**src/rtl/accum.sv**
```systemverilog
// accum: streaming signed multiply-accumulate with floor rescale and saturation for the LSTM datapath
module accum #(
  parameter int DWIDTH   = 16,
  parameter int FRAC     = 8,
  parameter int LWIDTH   = 10,
  parameter int ACCWIDTH = 42
) (
  input  logic              clk,
  input  logic              xrst,
  input  logic              start,
  input  logic [LWIDTH-1:0] len,
  input  logic              in_valid,
  output logic              in_ready,
  input  logic [DWIDTH-1:0] in_x,
  input  logic [DWIDTH-1:0] in_w,
  output logic              out_valid,
  input  logic              out_ready,
  output logic [DWIDTH-1:0] out_sum,
  output logic              out_ovf,
  output logic              busy
);
  typedef enum logic [1:0] {IDLE, ACC, FLUSH, OUT} state_t;
  state_t                r_state;
  logic [LWIDTH-1:0]     r_len;
  logic [LWIDTH-1:0]     r_cnt;
  logic                  r_in_ready;
  logic                  r_out_valid;
  logic                  r_busy;
  logic [2*DWIDTH-1:0]   r_prod;
  logic                  r_pv;
  logic [ACCWIDTH-1:0]   r_acc;
  logic                  w_hs;
  logic [LWIDTH-1:0]     w_cnt_nxt;
  logic [2*DWIDTH-1:0]   w_x;
  logic [2*DWIDTH-1:0]   w_w;
  logic [2*DWIDTH-1:0]   w_prod;
  logic [ACCWIDTH-1:0]   w_prod_ext;
  logic [ACCWIDTH-1:0]   w_shift;
  logic                  w_fits;
  logic [DWIDTH-1:0]     w_sat;
  assign w_hs       = in_valid && r_in_ready;
  assign w_cnt_nxt  = r_cnt + 1'b1;
  // Operands sign-extended to full product width so the low 2*DWIDTH bits are the signed product.
  assign w_x        = {{DWIDTH{in_x[DWIDTH-1]}}, in_x};
  assign w_w        = {{DWIDTH{in_w[DWIDTH-1]}}, in_w};
  assign w_prod     = w_x * w_w;
  assign w_prod_ext = {{(ACCWIDTH-2*DWIDTH){r_prod[2*DWIDTH-1]}}, r_prod};
  assign w_shift    = $signed(r_acc) >>> FRAC;
  // The shifted sum fits when every bit above the result's sign bit matches it.
  assign w_fits     = (&w_shift[ACCWIDTH-1:DWIDTH-1]) | ~(|w_shift[ACCWIDTH-1:DWIDTH-1]);
  assign w_sat      = w_fits ? w_shift[DWIDTH-1:0]
                             : {w_shift[ACCWIDTH-1], {(DWIDTH-1){~w_shift[ACCWIDTH-1]}}};
  assign in_ready   = r_in_ready;
  assign out_valid  = r_out_valid;
  assign busy       = r_busy;
  assign out_sum    = r_out_valid ? w_sat : '0;
  assign out_ovf    = r_out_valid & ~w_fits;
  // Control FSM: term counting and registered handshake/status outputs.
  always_ff @(posedge clk or negedge xrst) begin
    if (!xrst) begin
      r_state     <= IDLE;
      r_len       <= '0;
      r_cnt       <= '0;
      r_in_ready  <= 1'b0;
      r_out_valid <= 1'b0;
      r_busy      <= 1'b0;
    end else begin
      case (r_state)
        IDLE: if (start) begin
          r_len       <= len;
          r_cnt       <= '0;
          r_busy      <= 1'b1;
          r_state     <= (len == '0) ? OUT : ACC;
          r_in_ready  <= (len != '0);
          r_out_valid <= (len == '0);
        end
        ACC: if (w_hs) begin
          r_cnt <= w_cnt_nxt;
          if (w_cnt_nxt == r_len) begin
            r_state    <= FLUSH;
            r_in_ready <= 1'b0;
          end
        end
        FLUSH: begin
          r_state     <= OUT;
          r_out_valid <= 1'b1;
        end
        OUT: if (out_ready) begin
          r_state     <= IDLE;
          r_out_valid <= 1'b0;
          r_busy      <= 1'b0;
        end
        default: r_state <= IDLE;
      endcase
    end
  end
  // Datapath: product register, then accumulate one cycle later; a honoured start clears the sum.
  always_ff @(posedge clk or negedge xrst) begin
    if (!xrst) begin
      r_prod <= '0;
      r_pv   <= 1'b0;
      r_acc  <= '0;
    end else begin
      r_pv <= w_hs;
      if (w_hs) r_prod <= w_prod;
      r_acc <= (r_state == IDLE && start) ? '0 : r_pv ? r_acc + w_prod_ext : r_acc;
    end
  end
endmodule

```
**config.mk**
```make
export PLATFORM = ihp-sg13g2
export DESIGN_NAME = accum
export DESIGN_NICKNAME = d
export VERILOG_FILES = /design/src/rtl/accum.sv
export SDC_FILE = /design/constraint.sdc
export NUM_CORES = 1
export LEC_CHECK = 0
export ABC_AREA = 1
export CELL_PAD_IN_SITES_DETAIL_PLACEMENT = 0
export CELL_PAD_IN_SITES_GLOBAL_PLACEMENT = 1
export CORE_MARGIN = 20
export CORE_UTILIZATION = 51
export DETAILED_ROUTE_END_ITERATION = 10
export DONT_BUFFER_PORTS = 1
export MAX_ROUTING_LAYER = Metal4
export PLACE_DENSITY = 0.94
export SLEW_MARGIN = 25
export SYNTH_ARGS = -nofsm -noshare
export SYNTH_HDL_FRONTEND = slang
export SYNTH_SLANG_ARGS = --single-unit
export TNS_END_PERCENT = 50
```
**constraint.sdc**
```tcl
create_clock -name clk -period 4.22 [get_ports clk]
set_input_delay 0.211 -clock clk [delete_from_list [all_inputs] [get_ports clk]]
set_output_delay 0.211 -clock clk [all_outputs]
set_load 0.05 [all_outputs]
```
Word level (Yosys, flattened, before mapping)
Cells that the tools add are included.
Operators by class
  $add $sub $neg: 2
  equal/unequal tests: 8
  bitwise logic cells: 5
  divide/modulo/power cells: 0
  multiply operators: 1
  mux-type cells: 22
  order comparisons: 0
  reductions and logical operators: 17
  shift operators: 0
Operator list (count)
  $mux W42: 2
  $add A42 B42 Y42: 1
  $mul A16 B16 Y32: 1
  $mux W16: 2
  $mux W10: 2
  $pmux W10 S2: 1
  $reduce_and A19 Y1: 1
  $reduce_or A19 Y1: 1
  $add A10 B1 Y10 const B: 1
  $eq A10 B10 Y1: 1
  $logic_not A10 Y1: 1
  $mux W2: 5
  $reduce_bool A10 Y1: 1
  $reduce_and A3 Y1: 3
  $ne A2 B2 Y1 const B: 4
  $pmux W2 S4: 1
  $reduce_and A4 Y1: 2
  $mux W1: 6
  $reduce_bool A2 Y1: 3
  $eq A2 B2 Y1 const B: 2
  $pmux W1 S2: 2
  $not A1 Y1: 3
  $pmux W1 S3: 1
  $reduce_bool A3 Y1: 1
  6 further kinds: 7
Storage, ports and cells
  output and inout bits: 20
  latch bits: 0
  logic and storage cells: 64
  bits in writable memories: 0
  memories kept: 0
  bits in registers: 100
  input port bits: 47
  ROM bits: 0

Longest topological paths before layout
Gate-level depths: netlist (run 1).
  word-level depth: 5
  gate-level depth with buffers: 53

Worst setup path before layout (run 1)
OpenSTA, ideal clock, no wires.
  path kind: input-to-reg
  from: in in_x[1]
  to: reg r_prod[25]
  stages on the path: 28
  path slack: 0.861 ns
  data arrival time: 3.237 ns
  required time: 4.098 ns
  path buffers: 2
  library setup time: 0.122 ns
  cells stage by stage: buf_16 -> buf_16 -> nand2_2 -> xor2_1 -> xor2_1 -> xnor2_1 -> xnor2_1 -> xor2_1 -> xor2_1 -> xor2_1 -> xor2_1 -> xor2_1 -> xor2_1 -> xor2_1 -> xnor2_1 -> xor2_1 -> nand2_2 -> nand2_2 -> o21ai_1 -> o21ai_1 -> and2_1 -> nand2b_1 -> o21ai_1 -> nand2b_1 -> a22oi_1 -> a21oi_1 -> xnor2_1 -> a21oi_2
On the way
  longest elaborated chain between the ends: 1
RTL lines
  start: declaration: RTL line 14  | input logic [DWIDTH-1:0] in_x,
  $mul A16 B16 Y32: RTL line 46  | assign w_prod = w_x * w_w;
  end signal: assignment: RTL line 105  | if (w_hs) r_prod <= w_prod;
  end: declaration: RTL line 29  | logic [2*DWIDTH-1:0] r_prod;
No other way between the ends.
A chain may end at the register's enable or synchronous reset.

Worst setup path after layout (run 1)
  from: reg r_prod[1]
  to: reg r_acc[40]
On the way
  longest elaborated chain between the ends: 3
RTL lines
  $add A42 B42 Y42: RTL line 106  | r_acc <= (r_state == IDLE && start) ? '0 : r_pv ? r_acc + w_prod_ext : r_acc;
  $mux W42 (2 in a row): RTL line 106
  end signal: assignment: RTL line 106
  end: declaration: RTL line 31  | logic [ACCWIDTH-1:0] r_acc;
No other way between the ends. The select of a mux whose other input is x is not followed.

==> run_results.csv, run 1 <==
group,metric,value,unit
run_status,status,"finished, violations left",
run_status,violations,"fanout limit",
finish,n_fill_cell,3819,
setup_path,path_class,"reg2reg",
timing,fin_setup_tns,0,ns
floorplan,die_h,291,um
grt,grt_first_pass_wirelength,95500,um
finish,multi_input_area,23600,um2
floorplan,initial_core_util,0.521,
setup_path,critical_path.max_fanout,4,
timing,fmax,276,MHz
floorplan,rows,65,
detailed_routing,final_antenna_net_count,0,
setup_path,required,4.40,ns
grt,grt_usage,0.124,
cts,clock_latency,0.30,ns
timing,period_minus_slack,3.62,ns
setup_path,cp-start-kind,"register",
logic_synthesis,syn_area_per_cell,11.0,um2
timing,worst_slew_pin_slew,0.533,ns
logic_synthesis,synthCells,2914,
detailed_routing,num_vias,16800,
timing,drv_fanout,1,
timing,slew_headroom,0.788,
timing,hold_viol_final,0,
logic_synthesis,yosys_warnings,1,
logic_synthesis,ys_types,33,
cts,postCtsHoldBufs,0,
finish,area_growth,-2.21,%
cts,cts-root-buf,"buf_8",
grt,antenna_found_initial,0,
detailed_routing,initialDrtViolationCount,845,
cts,cts_tree,"built",
finish,drive_above_1_share,0.0528,
placed_design,gp_congestion,0.612,
logic_synthesis,netlist_area,32100,um2
logic_synthesis,ys_ff_latch,100,
setup_path,crit_top_cell,"nand2_1",
finish,regArea,4900,um2
cts,clock_sinks,100,
floorplan,core_area,61600,um2
floorplan,tapCellCount,0,
logic_synthesis,synth_nets,2961,
timing,rsz0062_at_grt,"no",
detailed_routing,via_per_inst,5.88,
setup_path,cp-end-kind,"register",
floorplan,die_area,84600,um2
detailed_routing,wire_per_inst,20.4,um
flow_run,maxCapViolCount,0,
placed_design,port_buffers,0,
finish,fin_nets,2897,
cts,clk_pin_slew,0.03,ns
detailed_routing,drc_errors,0,
floorplan,die_w,291,um
grt,grt_pass1_vias,16100,
detailed_routing,drt-total-wl,58200,um
cts,numCtsBuffers,17,
setup_path,cpMaxStageDelayCell,"dfrbpq_1",
hold_path,hp-class,"in2async",
cts,htreeDepth,4,
detailed_routing,drt-pass1-iter-count,5,
cts,ctsResizeCount,0,
cts,cts_setup_buffers,0,
timing,fin_crit_sh,0.857,
placed_design,hpwl,48400,um
timing,setup_viol,0,
finish,diodes,0,
timing,fin_worst_skew,0.00740,ns
setup_path,ff2ff_path_depth,43,
cts,clock_path_buffers,2,
timing,drv_slew,0,
grt,grt_overflow,0,
logic_synthesis,yosysSeqAreaShare,0.153,
floorplan,ioPinCount,67,
setup_path,arrival,3.80,ns
setup_path,slowest_delay,0.20,ns
grt,grt_max_degree,101,
==> final cells by class <==
| type | count | area share |
|---|---|---|
| Timing Repair Buffer | 38 | 0.00879 |
| Clock buffer | 17 | 0.0239 |
| Inverter | 321 | 0.0567 |
| Multi-Input combinational cell | 2372 | 0.752 |
| Clock inverter | 12 | 0.00208 |
| Sequential cell | 100 | 0.156 |
==> flip-flops by register name, summed over array words and instances, names as in the netlist <==
register	flops
r_state	2
r_acc	42
r_prod	32
out_valid	1
r_len	10
in_ready	1
busy	1
r_pv	1
r_cnt	10
==> critical path, delay by kind of cell, from the launching register on <==
kind | cells | cell delay, ns
and+or+nand+nor | 37 | 2.69
DFF | 1 | 0.20
xor gates and xnor gates | 1 | 0.12
AOI/OAI and AO/OA | 5 | 0.49
==> cell usage after synthesis <==
library cell  count  area, um2
a22oi_1          18        195
a21o_1           71        902
buf_2            24        218
buf_8            34        802
nor3_1           22        200
and2_1           75        680
nor2_2           10        109
nand2b_1         97        880
o21ai_1         148       1340
nand3b_1         14        178
xor2_1          244       3540
inv_2            14        102
a21oi_1         184       1670
xnor2_1         287       4170
mux2_1            9        163
buf_16            5        227
and3_1            1       12.7
nor2b_1          65        590
nand2b_2          7        102
a21oi_2          12        174
nand2_1         611       4430
nand2_2          87        947
inv_1           306       1670
nand3_1         130       1180
nor2_1          248       1800
buf_4            18        261
inv_4             1       10.9
nor2b_2           3       38.1
or2_1            11       99.8
dfrbpq_1        100       4900
buf_1            40        290
nand4_1           9       98.0
nor4_1            9       98.0
==> worst paths after layout <==
kind                                        from               endpoint  slack (ns)
max                        r_prod[1]$_DFFE_PN0P_  r_acc[40]$_DFFE_PN0P_        0.60
min                                         xrst   in_ready$_DFFE_PN0P_        0.03
max reg2reg                r_prod[1]$_DFFE_PN0P_  r_acc[40]$_DFFE_PN0P_        0.60
min reg2reg                 r_cnt[2]$_DFFE_PN0P_   r_cnt[2]$_DFFE_PN0P_        0.31
max in group asynchronous                   xrst  r_acc[21]$_DFFE_PN0P_        4.12
min in group clk                          len[1]   r_len[1]$_DFFE_PN0P_        0.04
==> logic make-up after synthesis <==
family	count (synthesis)	share of synthesized area
xor gates and xnor gates	531	0.240
AOI/OAI and AO/OA	433	0.134
and+or+nand+nor	1399	0.357
buffers and inverters	442	0.111
DFF	100	0.153
muxes	9	0.00509
==> metal layers <==
metal / GRT usage / wire, um / part of all wire
Metal2: 0.231 / 31700 / 0.54
Metal4: 0.00208 / 2650 / 0.045
Metal3: 0.135 / 23900 / 0.41
Metal5: - / 0 / 0
==> metrics by stage <==
| stage | hold slack (ns) | utilization | cells | worst slack (ns) | instance area, um2 |
|---|---|---|---|---|---|
| finish | 0.0252 | 0.510 | 2860 | 0.603 | 31400 |
| global route | 0.0180 | 0.510 | 2860 | 0.145 | 31400 |
| CTS | 0.0163 | 0.510 | 2860 | 0.648 | 31400 |
| detailed placement | 0.297 | 0.496 | 2831 | 0.465 | 30600 |
| global placement | 0.282 | 0.496 | 2831 | 0.584 | 30600 |
| floorplan | 0.268 | - | 2914 | 0.861 | 32100 |
==> cells in the final DEF, fill, tap and decap left out, types with 10 or more instances in the layout <==
cell / synthesis / layout
a21oi_1: 184 / 184
buf_1: 40 / 38
nor2b_1: 65 / 65
or2_1: 11 / 11
nand2_2: 87 / 87
o21ai_1: 148 / 148
a21o_1: 71 / 71
nand3b_1: 14 / 14
nand2_1: 611 / 611
nand2b_1: 97 / 97
nor3_1: 22 / 22
buf_16: 5 / 16
nand3_1: 130 / 130
a21oi_2: 12 / 12
nor2_1: 248 / 248
nor2_2: 10 / 10
inv_2: 14 / 14
inv_1: 306 / 318
dfrbpq_1: 100 / 100
xnor2_1: 287 / 287
and2_1: 75 / 75
xor2_1: 244 / 244
a22oi_1: 18 / 18
Power of run 1 is left out: the tool's default activity adds up to more than one toggle a clock period on the data nets, which glitch-free logic cannot reach.
==> run 2, diff against run 1 <==
Settings changed: PLACE_DENSITY 0.94 to unset, PLACE_DENSITY_LB_ADDON set to 0.1.
==> run_results.csv, run 2 (synthesized netlist as in run 1, its figures left out) <==
group,metric,value,unit
detailed_routing,initialDrtViolationCount,559,
timing,fmax,280,MHz
cts,clock_sinks,100,
grt,grt_max_degree,101,
cts,htreeDepth,4,
finish,layout_common_cells,"nand2_1 (611), inv_1 (318), xnor2_1 (287)",
timing,setup_viol,0,
timing,period_minus_slack,3.57,ns
cts,cts-root-buf,"buf_8",
cts,clk_pin_slew,0.03,ns
timing,hold_viol_final,0,
floorplan,ioPinCount,67,
finish,drive_above_1_share,0.0528,
detailed_routing,drt-pass1-iter-count,5,
setup_path,slowest_delay,0.20,ns
cts,cts_tree,"built",
setup_path,critical_path.max_fanout,5,
setup_path,timing.rr.start,"r_acc[1]$_DFFE_PN0P_",
timing,slew_headroom,0.797,
timing,rsz0062_at_grt,"no",
finish,reg_top3,"r_acc (42), r_prod (32)",
timing,fin_setup_tns,0,ns
setup_path,cp-start-kind,"register",
run_status,violations,"fanout limit",
setup_path,required,4.40,ns
setup_path,reg2reg_slack,0.65,ns
setup_path,cpMaxStageDelayCell,"dfrbpq_1",
setup_path,path_class,"reg2reg",
grt,grt_usage,0.124,
placed_design,port_buffers,0,
cts,ctsResizeCount,0,
cts,postCtsHoldBufs,0,
setup_path,timing.rr.end,"r_acc[41]$_DFFE_PN0P_",
detailed_routing,drc_errors,0,
placed_design,hpwl,48300,um
flow_run,maxCapViolCount,0,
hold_path,hp-class,"in2async",
setup_path,crit_top_cell,"nand2_1",
finish,diodes,0,
grt,antenna_found_initial,0,
floorplan,rows,65,
finish,fin_nets,2898,
floorplan,initial_core_util,0.521,
run_status,status,"finished, violations left",
finish,largest_reg_flops,42,
timing,fin_worst_skew,0.0105,ns
grt,grt_pass1_vias,16400,
floorplan,core_area,61600,um2
setup_path,arrival,3.75,ns
cts,clock_latency,0.30,ns
cts,clock_path_buffers,2,
floorplan,die_h,291,um
finish,area_growth,-2.18,%
setup_path,ff2ff_path_depth,40,
timing,drv_fanout,1,
floorplan,die_w,291,um
setup_path,cp-end-kind,"register",
timing,fin_crit_sh,0.846,
detailed_routing,wire_per_inst,20.4,um
floorplan,die_area,84600,um2
floorplan,tapCellCount,0,
detailed_routing,via_per_inst,5.74,
cts,cts_setup_buffers,0,
finish,final_common_cell,"nand2_1",
detailed_routing,final_antenna_net_count,0,
grt,grt_overflow,0,
finish,top_register,"r_acc",
detailed_routing,drt-total-wl,58300,um
placed_design,gp_congestion,0.616,
grt,grt_first_pass_wirelength,94400,um
detailed_routing,num_vias,16400,
timing,drv_slew,0,
timing,worst_slew_pin_slew,0.509,ns
cts,numCtsBuffers,17,
## run 2: final cells by class
class	instances	area, um2
clock buffer	17	749
multi-input combinational	2372	23600
sequential	100	4900
fill	3823	30200
inverter	321	1780
clock inverter	12	65.3
timing repair buffer	39	283
## run 2: worst max-delay path by stage
stage | endpoint | startpoint | slack (ns) | depth (start not counted)
floorplan | r_prod[25]$_DFFE_PN0P_ | in_x[1] | 0.86 | 28
global placement | r_prod[31]$_DFFE_PN0P_ | in_x[0] | 0.51 | 38
detailed placement | r_prod[25]$_DFFE_PN0P_ | in_x[0] | 0.42 | 27
CTS | r_acc[41]$_DFFE_PN0P_ | r_acc[1]$_DFFE_PN0P_ | 0.65 | 40
global route | r_acc[36]$_DFFE_PN0P_ | r_prod[1]$_DFFE_PN0P_ | 0.26 | 41
finish | r_acc[41]$_DFFE_PN0P_ | r_acc[1]$_DFFE_PN0P_ | 0.65 | 40
## run 2: per-stage QoR
stage | worst slack [ns] | util | instance area [um2] | instances | hold slack [ns]
after floorplan | 0.861 | - | 32100 | 2914 | 0.268
after global placement | 0.506 | 0.496 | 30600 | 2832 | 0.279
after detailed placement | 0.420 | 0.496 | 30600 | 2832 | 0.284
after CTS | 0.647 | 0.510 | 31400 | 2861 | 0.0111
after global routing | 0.256 | 0.510 | 31400 | 2861 | 0.00243
final | 0.649 | 0.510 | 31400 | 2861 | 0.0169
## run 2: routing by layer
| metal | routed length, um | share of wire | track usage | up-vias |
|---|---|---|---|---|
| Metal1 | - | - | - | 9006 |
| Metal2 | 28500 | 0.49 | 0.204 | 7154 |
| Metal3 | 27900 | 0.48 | 0.158 | 269 |
| Metal4 | 1890 | 0.032 | 0.000507 | 0 |
| Metal5 | 0 | 0 | - | - |
## run 2: critical path, delay by kind of cell (launching register included)
kind	cells	cell delay, ns
DFF	1	0.20
and+or+nand+nor	34	2.65
xor gates and xnor gates	1	0.12
AOI/OAI and AO/OA	5	0.48
Power of run 2 is left out for the same reason.
==> run 3, diff against run 2 <==
Settings changed: ABC_AREA 1 to 0, CORE_UTILIZATION 51 to 46.
Clock period 4.22 ns to 2.88 ns, I/O delays scaled along.
==> run_results.csv, run 3 <==
group,metric,value,unit
run_status,status,"finished, violations left",
run_status,violations,"setup timing",
logic_synthesis,synthCells,3225,
power_and_ir_drop,pwr-share-seq,0.157,
timing,slew_headroom,0.783,
grt,grt_usage,0.148,
setup_path,critPathBufInv,29,
cts,cts_tree,"built",
finish,diodes,0,
timing,holdWs,0.0224,ns
logic_synthesis,yosys.area.top_type,"xnor2_1",
timing,drv_slew,0,
power_and_ir_drop,combPwrFrac,0.759,
setup_path,cp-start-kind,"register",
floorplan,die_area,103000,um2
power_and_ir_drop,clockPowerShare,0.085,
floorplan,tapCellCount,0,
placed_design,preCtsSetupSlack,-1.15,ns
cts,clock_sinks,100,
setup_path,critical_path.max_fanout,4,
grt,grt_first_pass_wirelength,137000,um
floorplan,die_w,322,um
setup_path,crit_family,"buffers and inverters",
setup_path,cpMaxStageDelayCell,"dfrbpq_2",
logic_synthesis,synth.top_cells.by_area,"xnor2_1 (18%), dfrbpq_1 (13%), nand2_1 (9.7%)",
logic_synthesis,yosys_warnings,1,
power_and_ir_drop,p_leak,2380,nW
finish,fin_nets,3991,
detailed_routing,drt-pass1-iter-count,5,
floorplan,ioPinCount,67,
detailed_routing,drt-total-wl,86100,um
setup_path,cp_num_cells,41,
detailed_routing,num_vias,22800,
detailed_routing,final_antenna_net_count,0,
cts,clk_pin_slew,0.02,ns
placed_design,port_buffers,0,
floorplan,die_h,322,um
setup_path,path_class,"reg2reg",
finish,reg_top3,"r_acc (42), r_prod (32)",
logic_synthesis,syn_area_per_cell,11.3,um2
hold_path,hp-class,"in2async",
placed_design,hpwl,68200,um
flow_run,maxCapViolCount,0,
setup_path,timing.rr.start,"r_prod[0]$_DFFE_PN0P_",
finish,final_common_cell,"buf_1",
finish,top_register,"r_acc",
power_and_ir_drop,ir_drop,23.6,mV
setup_path,timing.rr.end,"r_acc[9]$_DFFE_PN0P_",
power_and_ir_drop,powerDensity,489,nW/um2
timing,hold_viol_final,0,
timing,worst_slew_pin_slew,0.544,ns
cts,cts-root-buf,"buf_16",
placed_design,gp_congestion,0.621,
power_and_ir_drop,switching_share,0.443,
finish,regArea,4900,um2
power_and_ir_drop,intPower,0.0116,W
floorplan,core_area,77600,um2
finish,layout.core_utilization,0.547,
finish,area_growth,16.5,%
cts,clock_path_buffers,3,
detailed_routing,drc_errors,0,
timing,setup_viol,40,
setup_path,cp-end-kind,"register",
finish,layout_common_cells,"buf_1 (914), nand2_1 (478), xnor2_1 (453)",
finish,fin_cells,3946,
floorplan,initial_core_util,0.470,
finish,n_fill_cell,4735,
logic_synthesis,yosysSeqAreaShare,0.134,
finish,drive_above_1_share,0.0537,
setup_path,required,2.99,ns
setup_path,arrival,3.82,ns
grt,grt_overflow,0,
cts,clock_latency,0.23,ns
cts,numCtsBuffers,25,
grt,grt_pass1_vias,22100,
detailed_routing,initialDrtViolationCount,1253,
setup_path,crit_top_cell,"buf_1",
timing,rsz0062_at_grt,"yes",
logic_synthesis,ys_types,38,
timing,worst_slack,-0.827,ns
placed_design,place_inst,3817,
timing,fin_crit_sh,1.29,
grt,grt_max_degree,101,
logic_synthesis,netlist_area,36500,um2
finish,largest_reg_flops,42,
setup_path,reg2reg_slack,-0.83,ns
detailed_routing,via_per_inst,5.77,
logic_synthesis,synth_nets,3272,
setup_path,ff2ff_path_depth,41,
timing,period_minus_slack,3.71,ns
timing,fmax,270,MHz
cts,htreeDepth,4,
logic_synthesis,ys.flop_type,"dfrbpq_1",
timing,drv_fanout,0,
timing,fin_worst_skew,0.00322,ns
cts,postCtsHoldBufs,0,
power_and_ir_drop,switchingPower,0.00920,W
logic_synthesis,yosysMostFrequentCell,"nand2_1",
finish,multi_input_area,28000,um2
logic_synthesis,synth_common_cells,"nand2_1 (489), xnor2_1 (453), o21ai_1 (316)",
floorplan,rows,73,
logic_synthesis,netlist.area_leader.share,0.180,
detailed_routing,wire_per_inst,21.8,um
setup_path,crit_start,"r_prod[0]$_DFFE_PN0P_",
power_and_ir_drop,finalPower,0.0208,W
setup_path,cp-endpoint,"r_acc[9]$_DFFE_PN0P_",
logic_synthesis,ys_ff_latch,100,
setup_path,slowest_delay,0.19,ns
grt,antenna_found_initial,0,
run 3: cell types whose count changed after synthesis, moves of 67 or more:
cell | before | now
a22oi_1 | 18 | 85
buf_1 | 40 | 207
inv_1 | 306 | 108
nand2_1 | 611 | 489
nand2_2 | 87 | 5
o21ai_1 | 148 | 316
xnor2_1 | 287 | 453
xor2_1 | 244 | 162
run 3: worst reg2reg max path: cells and delay by family, from the launching register on:
family | cells | stage delay, ns
XOR/XNOR | 2 | 0.22
AO/OA/AOI/OAI | 5 | 0.73
AND/OR/NAND/NOR | 5 | 0.43
flip-flops | 1 | 0.19
buffers and inverters | 29 | 2.01
run 3: cell families after synthesis:
family	after synthesis	share of synthesized area
AO/OA/AOI/OAI	738	0.201
XOR/XNOR	615	0.245
buffers and inverters	436	0.106
flip-flops	100	0.134
multiplexers	23	0.0114
AND/OR/NAND/NOR	1313	0.303
run 3: timing repair:
action,CTS,global route
gates resized for setup,28,34
endpoints found under the setup margin,35,44
setup buffers,95,20
pin swaps,62,63
hold endpoints to repair,0,0
run 3: final cells by class:
| class | count | area share |
|---|---|---|
| sequential | 100 | 0.115 |
| inverter | 108 | 0.0141 |
| clock buffer | 25 | 0.0267 |
| clock inverter | 4 | 0.000513 |
| multi-input combinational | 2689 | 0.659 |
| timing repair buffer | 1020 | 0.184 |
run 3: routing by layer:
layer   GRT usage  vias to the layer above  wire length [um]
Metal5          -                        -                 0
Metal4    0.00335                        0              3350
Metal1          -                    12100                 -
Metal3      0.177                      543             39000
Metal2      0.257                    10100             43700
run 3: worst min-delay path by stage:
stage / start / to / slack (ns) / cells after the start
after floorplan: xrst / busy$_DFFE_PN0P_ / 0.24 / 0
after global placement: len[7] / r_len[7]$_DFFE_PN0P_ / 0.28 / 1
after detailed placement: len[1] / r_len[1]$_DFFE_PN0P_ / 0.28 / 1
after CTS: len[1] / r_len[1]$_DFFE_PN0P_ / 0.01 / 1
after global routing: len[1] / r_len[1]$_DFFE_PN0P_ / 0.004 / 1
final: xrst / r_prod[12]$_DFFE_PN0P_ / 0.02 / 0
run 3: metrics by stage:
stage	instance area, um2	TNS, ns
2_1_floorplan	36700	-6.42
3_3_place_gp	40300	-14.15
3_5_place_dp	40300	-17.28
4_1_cts	42300	-11.26
5_1_grt	42500	-27.33
6_report	42500	-15.34
run 3: power groups by stage:
stage               Sequential, W  Clock, W  Combinational [W]
finish                    0.00325   0.00176             0.0158
global placement          0.00323         0             0.0142
global route              0.00331   0.00183             0.0176
CTS                       0.00325   0.00177             0.0155
detailed placement        0.00325         0             0.0147
floorplan                 0.00297         0             0.0107
(Power assumes the default switching activity.)
